[config.mk]
export PLATFORM = asap7
export DESIGN_NAME = sev_seg_scan_display
export DESIGN_NICKNAME = d
export VERILOG_FILES = /design/src/rtl/sev_seg_pkg.sv /design/src/rtl/sev_seg_decoder.sv /design/src/rtl/sev_seg_scan_display.sv
export SDC_FILE = /design/constraint.sdc
export NUM_CORES = 1
export LEC_CHECK = 0
export CORE_UTILIZATION = 35
export CORNER = BC
export CTS_BUF_LIST = BUFx4_ASAP7_75t_R BUFx8_ASAP7_75t_R
export DETAILED_ROUTE_END_ITERATION = 12
export DONT_BUFFER_PORTS = 1
export GPL_TIMING_DRIVEN = 0
export SLEW_MARGIN = 25
export SYNTH_ARGS = -nofsm -noshare
export SYNTH_HDL_FRONTEND = slang
export SYNTH_HIERARCHICAL = 1
export SYNTH_MINIMUM_KEEP_SIZE = 0
export SYNTH_SLANG_ARGS = --single-unit
[constraint.sdc]
# times in ps, capacitances in fF
create_clock -name BrdClk -period 410 [get_ports BrdClk]
set_input_delay 41 -clock BrdClk [delete_from_list [all_inputs] [get_ports BrdClk]]
set_output_delay 41 -clock BrdClk [all_outputs]
set_load 1 [all_outputs]
[src/rtl/sev_seg_pkg.sv]
// Shared constants and helpers for seven-segment display blocks.
// Segment patterns are active-high {dp,g,f,e,d,c,b,a}.
package sev_seg_pkg;

  localparam int SEG_A  = 0;
  localparam int SEG_G  = 6;
  localparam int SEG_DP = 7;

  localparam logic [6:0] HEX_SEG [16] = '{
    7'h3F, 7'h06, 7'h5B, 7'h4F, 7'h66, 7'h6D, 7'h7D, 7'h07,
    7'h7F, 7'h6F, 7'h77, 7'h7C, 7'h39, 7'h5E, 7'h79, 7'h71
  };

  function automatic logic [7:0] applyPolarity(input logic [7:0] pattern, input logic activeLow);
    return activeLow ? ~pattern : pattern;
  endfunction

endpackage

[src/rtl/sev_seg_decoder.sv]
// Combinational nibble + dp + blank to active-high segment pattern.
module sev_seg_decoder (
  input  logic [3:0] i_nibble,
  input  logic       i_dp,
  input  logic       i_blank,
  output logic [7:0] o_pattern
);
  import sev_seg_pkg::*;

  // Blanking removes only a..g; the decimal point is independent.
  always_comb begin
    o_pattern = '0;
    if (!i_blank) o_pattern[SEG_G:SEG_A] = HEX_SEG[i_nibble];
    o_pattern[SEG_DP] = i_dp;
  end

endmodule

[src/rtl/sev_seg_scan_display.sv]
// Multiplexed seven-segment scan driver with double-buffered loads,
// leading-zero suppression, per-slot dead time and PWM brightness.
module sev_seg_scan_display #(
  parameter int NUM_DIGITS = 8,
  parameter int CLK_HZ     = 100_000_000,
  parameter int REFRESH_HZ = 1000,
  parameter int DEAD_CYC   = 4,
  parameter int BRIGHT_W   = 4,
  parameter int ACTIVE_LOW = 1
) (
  input  logic                    BrdClk,
  input  logic                    aReset_n,
  input  logic                    bLoad,
  input  logic [4*NUM_DIGITS-1:0] bValue,
  input  logic [NUM_DIGITS-1:0]   bDpMask,
  input  logic                    bLzSuppress,
  input  logic [BRIGHT_W-1:0]     bBrightness,
  output logic                    bPending,
  output logic                    bLoadAck,
  output logic                    bFrameDone,
  output logic [NUM_DIGITS-1:0]   bDigitSel,
  output logic [7:0]              bSegmentOutput
);
  import sev_seg_pkg::*;

  localparam int DIV = CLK_HZ / REFRESH_HZ;
  localparam int PW  = $clog2(DIV);
  localparam int IW  = (NUM_DIGITS > 1) ? $clog2(NUM_DIGITS) : 1;
  localparam logic [PW-1:0] PRESC_LAST = PW'(DIV - 1);
  localparam logic [PW-1:0] DEAD_V     = PW'(DEAD_CYC);
  localparam logic [IW-1:0] IDX_LAST   = IW'(NUM_DIGITS - 1);
  localparam logic          POL_LOW    = (ACTIVE_LOW != 0);
  localparam logic [NUM_DIGITS-1:0] SEL_OFF = POL_LOW ? '1 : '0;
  localparam logic [7:0]    SEG_OFF    = applyPolarity(8'h00, POL_LOW);

  logic [PW-1:0]           r_presc;
  logic [IW-1:0]           r_idx;
  logic [BRIGHT_W-1:0]     r_pwm;
  logic [4*NUM_DIGITS-1:0] r_dispVal;
  logic [NUM_DIGITS-1:0]   r_dispDp;
  logic [4*NUM_DIGITS-1:0] r_pendVal;
  logic [NUM_DIGITS-1:0]   r_pendDp;
  logic                    r_pending;
  logic                    r_loadAck;
  logic                    r_frameDone;
  logic [NUM_DIGITS-1:0]   r_digitSel;
  logic [7:0]              r_seg;

  logic                    w_tick;
  logic                    w_boundary;
  logic [3:0]              w_nibble;
  logic                    w_dp;
  logic [IW-1:0]           w_msIdx;
  logic [NUM_DIGITS-1:0]   w_selOneHot;
  logic                    w_blank;
  logic                    w_pwmOn;
  logic                    w_enable;
  logic [7:0]              w_pattern;

  assign w_tick     = (r_presc == PRESC_LAST);
  assign w_boundary = w_tick && (r_idx == IDX_LAST);

  always_ff @(posedge BrdClk or negedge aReset_n) begin
    if (!aReset_n) begin
      r_presc <= '0;
      r_idx   <= '0;
      r_pwm   <= '0;
    end else begin
      r_pwm <= r_pwm + 1'b1;
      if (w_tick) begin
        r_presc <= '0;
        r_idx   <= (r_idx == IDX_LAST) ? '0 : r_idx + 1'b1;
      end else begin
        r_presc <= r_presc + 1'b1;
      end
    end
  end

  // A load on the boundary cycle still sees the old pending copied to display.
  always_ff @(posedge BrdClk or negedge aReset_n) begin
    if (!aReset_n) begin
      r_dispVal   <= '0;
      r_dispDp    <= '0;
      r_pendVal   <= '0;
      r_pendDp    <= '0;
      r_pending   <= 1'b0;
      r_loadAck   <= 1'b0;
      r_frameDone <= 1'b0;
    end else begin
      r_frameDone <= w_boundary;
      r_loadAck   <= w_boundary && r_pending;
      if (w_boundary && r_pending) begin
        r_dispVal <= r_pendVal;
        r_dispDp  <= r_pendDp;
      end
      if (bLoad) begin
        r_pendVal <= bValue;
        r_pendDp  <= bDpMask;
        r_pending <= 1'b1;
      end else if (w_boundary) begin
        r_pending <= 1'b0;
      end
    end
  end

  always_comb begin
    w_nibble    = '0;
    w_dp        = 1'b0;
    w_msIdx     = '0;
    w_selOneHot = '0;
    for (int i = 0; i < NUM_DIGITS; i++) begin
      w_selOneHot[i] = (r_idx == IW'(i));
      if (r_idx == IW'(i)) begin
        w_nibble = r_dispVal[4*i +: 4];
        w_dp     = r_dispDp[i];
      end
      if (r_dispVal[4*i +: 4] != 4'h0) w_msIdx = IW'(i);
    end
  end

  assign w_blank  = bLzSuppress && (r_idx > w_msIdx);
  assign w_pwmOn  = (&bBrightness) || (r_pwm < bBrightness);
  assign w_enable = (r_presc >= DEAD_V) && w_pwmOn;

  sev_seg_decoder u_decoder (
    .i_nibble (w_nibble),
    .i_dp     (w_dp),
    .i_blank  (w_blank),
    .o_pattern(w_pattern)
  );

  always_ff @(posedge BrdClk or negedge aReset_n) begin
    if (!aReset_n) begin
      r_digitSel <= SEL_OFF;
      r_seg      <= SEG_OFF;
    end else if (w_enable) begin
      r_digitSel <= POL_LOW ? ~w_selOneHot : w_selOneHot;
      r_seg      <= applyPolarity(w_pattern, POL_LOW);
    end else begin
      r_digitSel <= SEL_OFF;
      r_seg      <= SEG_OFF;
    end
  end

  assign bPending       = r_pending;
  assign bLoadAck       = r_loadAck;
  assign bFrameDone     = r_frameDone;
  assign bDigitSel      = r_digitSel;
  assign bSegmentOutput = r_seg;

endmodule

==> flow_summary.json <==
{
  "num_vias": 6116,
  "setup_viol": 0,
  "syn_area_um2": 89.35,
  "grt_pass1_wl_mm": 2.909,
  "routabilityCongestion": 0.5538,
  "r2r-start": "r_idx[0]",
  "start_util_pct": 35.82,
  "max_stage_delay_ps": 42,
  "multi_input_area_um2": 37.40,
  "syn_area_per_cell_um2": 0.1573,
  "max-slew-margin-rel_pct": 40.85,
  "hold_path_class": "primary input to register",
  "firstDrtPassIters": 4,
  "antenna_left": 0,
  "diodes": 0,
  "die_x_um": 17.98,
  "synthTopCellsByArea": "DFFASRHQNx1 (52%), AND4x1 (6.1%), AOI21x1 (5.4%)",
  "postPlaceCellArea_um2": 98.07,
  "fin_crit_sh_pct": 70.84,
  "hold_depth": 3,
  "synthCells": 568,
  "seqCellArea_um2": 46.63,
  "grt_util_all_layers_pct": 6.954,
  "drv_cap": 0,
  "drt-vias-per-instance": 6.633,
  "crit_buf_inv": 4,
  "max_freq_ghz": 3.443,
  "cts_tree": "built",
  "drive_above_1_share_pct": 28.41,
  "nets": 841,
  "maxSlewViolCount": 0,
  "grt_setup_unrepaired": "no",
  "min_from": "bDpMask[6]",
  "ys_types": 42,
  "ff2ff_setup_slack_ps": 120,
  "p_leak_nw": 52.51,
  "finalClockSkew_ps": 4.295,
  "cpMaxStageDelayCell": "DFFASRHQNx1",
  "htree_levels": 4,
  "ys_seq_area_share_pct": 52.19,
  "die_area_um2": 323.2,
  "tightestPinTransition_ps": 189.3,
  "synth_top_area_cell": "DFFASRHQNx1",
  "max-vdd-ir-drop_uv": 2438,
  "cp-end-kind": "register",
  "arrival_ps": 333,
  "grt_pass1_vias": 5769,
  "outcome": "finished clean",
  "yosys_most_used_dff": "DFFASRHQNx1",
  "grt-ovfl-total": 0,
  "clock_path_buffers": 2,
  "cp_max_fo": 10,
  "worstRegToRegCells": 11,
  "yosys_warnings": 33,
  "syn_to_final_growth_pct": 21.90,
  "num_rows": 58,
  "io_pins": 67,
  "clock_sinks": 123,
  "grt_max_degree": 124,
  "yosysTopAreaCellShare_pct": 52.19,
  "cp_data_required_time_ps": 452,
  "clkSlewWorstSetupHoldPaths_ps": 12,
  "avgRoutedWirePerCell_um": 1.964,
  "crit_type": "register to register",
  "port_buffers": 0,
  "r2r-end": "bSegmentOutput[1]",
  "fin_tns_setup_ps": 0,
  "hold_viol": 0,
  "drt_iter0_drc": 163,
  "holdPathEnd": "r_pendDp[6]",
  "cts_made_buffers": 17,
  "coreArea_um2": 249.5,
  "synthTopCellsByCount": "DFFASRHQNx1 (123), AND4x1 (53), AO21x1 (50)",
  "drc": 0,
  "design_area_um2": 108.9,
  "dp_hpwl_mm": 1.319,
  "chipHeight_um": 17.98,
  "final_core_util_pct": 43.66,
  "synthArstFlopShare_pct": 100.0,
  "worstPathCellList": "BUFx2, INVx1, BUFx2, AO21x1, OA211x2, AOI22x1, INVx2, OR3x1, AO21x1, OA211x2, NAND2x1",
  "nFillCells": 1217,
  "period_minus_slack_ps": 290.4,
  "startpoint_type": "register",
  "clkLatencyLatePin_ps": 58,
  "critPathTopFamily": "compound AO/OA/AOI/OAI gates",
  "ys_ff_latch": 123,
  "totalWireLength_mm": 1.811,
  "synth_most_common_cell": "DFFASRHQNx1",
  "root_buffer": "BUFx4",
  "p_per_area_nw_per_um2": 7562
}
==> kinds of logic (layout without fill, tap and decap cells) <==
logic type | count (synthesis) | after routing | synth area share, %
flops | 123 | 123 | 52.19
other cells | 1 | 123 | 0.04896
simple gates | 209 | 209 | 22.23
compound gates | 139 | 139 | 16.95
xor+xnor | 14 | 14 | 2.529
buf+inv | 81 | 197 | 5.907
fa+ha+maj | 1 | 1 | 0.1469
==> placed cells by master (no fill, tap or decap), types with 4 or more instances in the layout <==
cell type    count
TIEHIx1        123
BUFx3           14
AND3x1          13
INVx4            4
AO21x1          50
AOI21x1         41
DFFASRHQNx1    123
AND2x2          15
XOR2x2          10
OR3x1           24
OR4x1            9
BUFx8           19
AND4x1          53
OA21x2          11
NAND2x1         31
INVx1           36
BUFx2          107
OA211x2         16
BUFx4            4
NOR2x1          47
OAI21x1         10
==> layer usage <==
metal / up-vias / wire length [µm] / GRT usage [%]
M1: 2314 / - / -
M2: 3452 / 726 / 16.42
M3: 304 / 912 / 13.89
M4: 46 / 129 / 2.188
M5: 0 / 42 / 1.661
M6: 0 / 0 / 0
M7: - / 0 / 0
==> worst min-delay path, delay by kind of cell <==
kind	cells	cell delay [ps]
compound gates	1	13
buf+inv	2	23
==> worst max path at each step <==
| stage | start | end | slack (ps) | cells after the start |
|---|---|---|---|---|
| after global placement | r_idx[0] | bSegmentOutput[1] | 126 | 11 |
| after global routing | r_idx[0] | bSegmentOutput[1] | 110 | 11 |
| after detailed placement | r_idx[0] | bSegmentOutput[1] | 124 | 11 |
| after floorplan | r_idx[0] | bSegmentOutput[1] | 146 | 11 |
| after CTS | r_idx[0] | bSegmentOutput[1] | 121 | 11 |
| final | r_idx[0] | bSegmentOutput[1] | 120 | 11 |
==> metrics by stage <==
stage	total power [mW]	hold WS, ps	cells	worst slack, ps
after floorplan	0.3707	15.21	690	146.4
after detailed placement	0.3756	32.23	806	123.8
after global routing	0.8485	2.461	922	109.7
final	0.8236	6.303	922	119.6
after CTS	0.8256	4.113	920	120.7
after global placement	0.3749	32.50	806	125.8
==> sequential cells by signal, indices dropped and copies added, names as in the netlist <==
name,flops
bFrameDone,1
r_dispVal,32
r_idx,3
r_pwm,4
bDigitSel,8
r_pendVal,32
bPending,1
r_presc,17
bLoadAck,1
bSegmentOutput,8
r_dispDp,8
r_pendDp,8
==> what timing repair did <==
action | in CTS | in global routing
endpoints found under the setup margin | 0 | 0
hold endpoints to repair | 163 | 5
hold buffers | 82 | 1
setup buffers | 0 | 0
==> area by class of cell <==
| cell class | instances | share of cell area, % |
|---|---|---|
| multi-input cells | 363 | 34.34 |
| flip-flops and latches | 123 | 42.81 |
| well taps | 116 | 3.106 |
| plain buffers | 43 | 3.280 |
| tie cells | 123 | 4.940 |
| clock inverters | 10 | 0.7497 |
| repair buffers | 84 | 5.944 |
| clock buffers | 22 | 3.266 |
| inverters | 38 | 1.566 |
==> power by group <==
group	leakage, nW	switching [mW]	internal [mW]	total, mW
clock	3.63	0.185	0.235	0.420
sequential	13.4	0.0110	0.315	0.326
combinational	35.5	0.0415	0.0362	0.0777
Power figures use the tool's default switching activity.
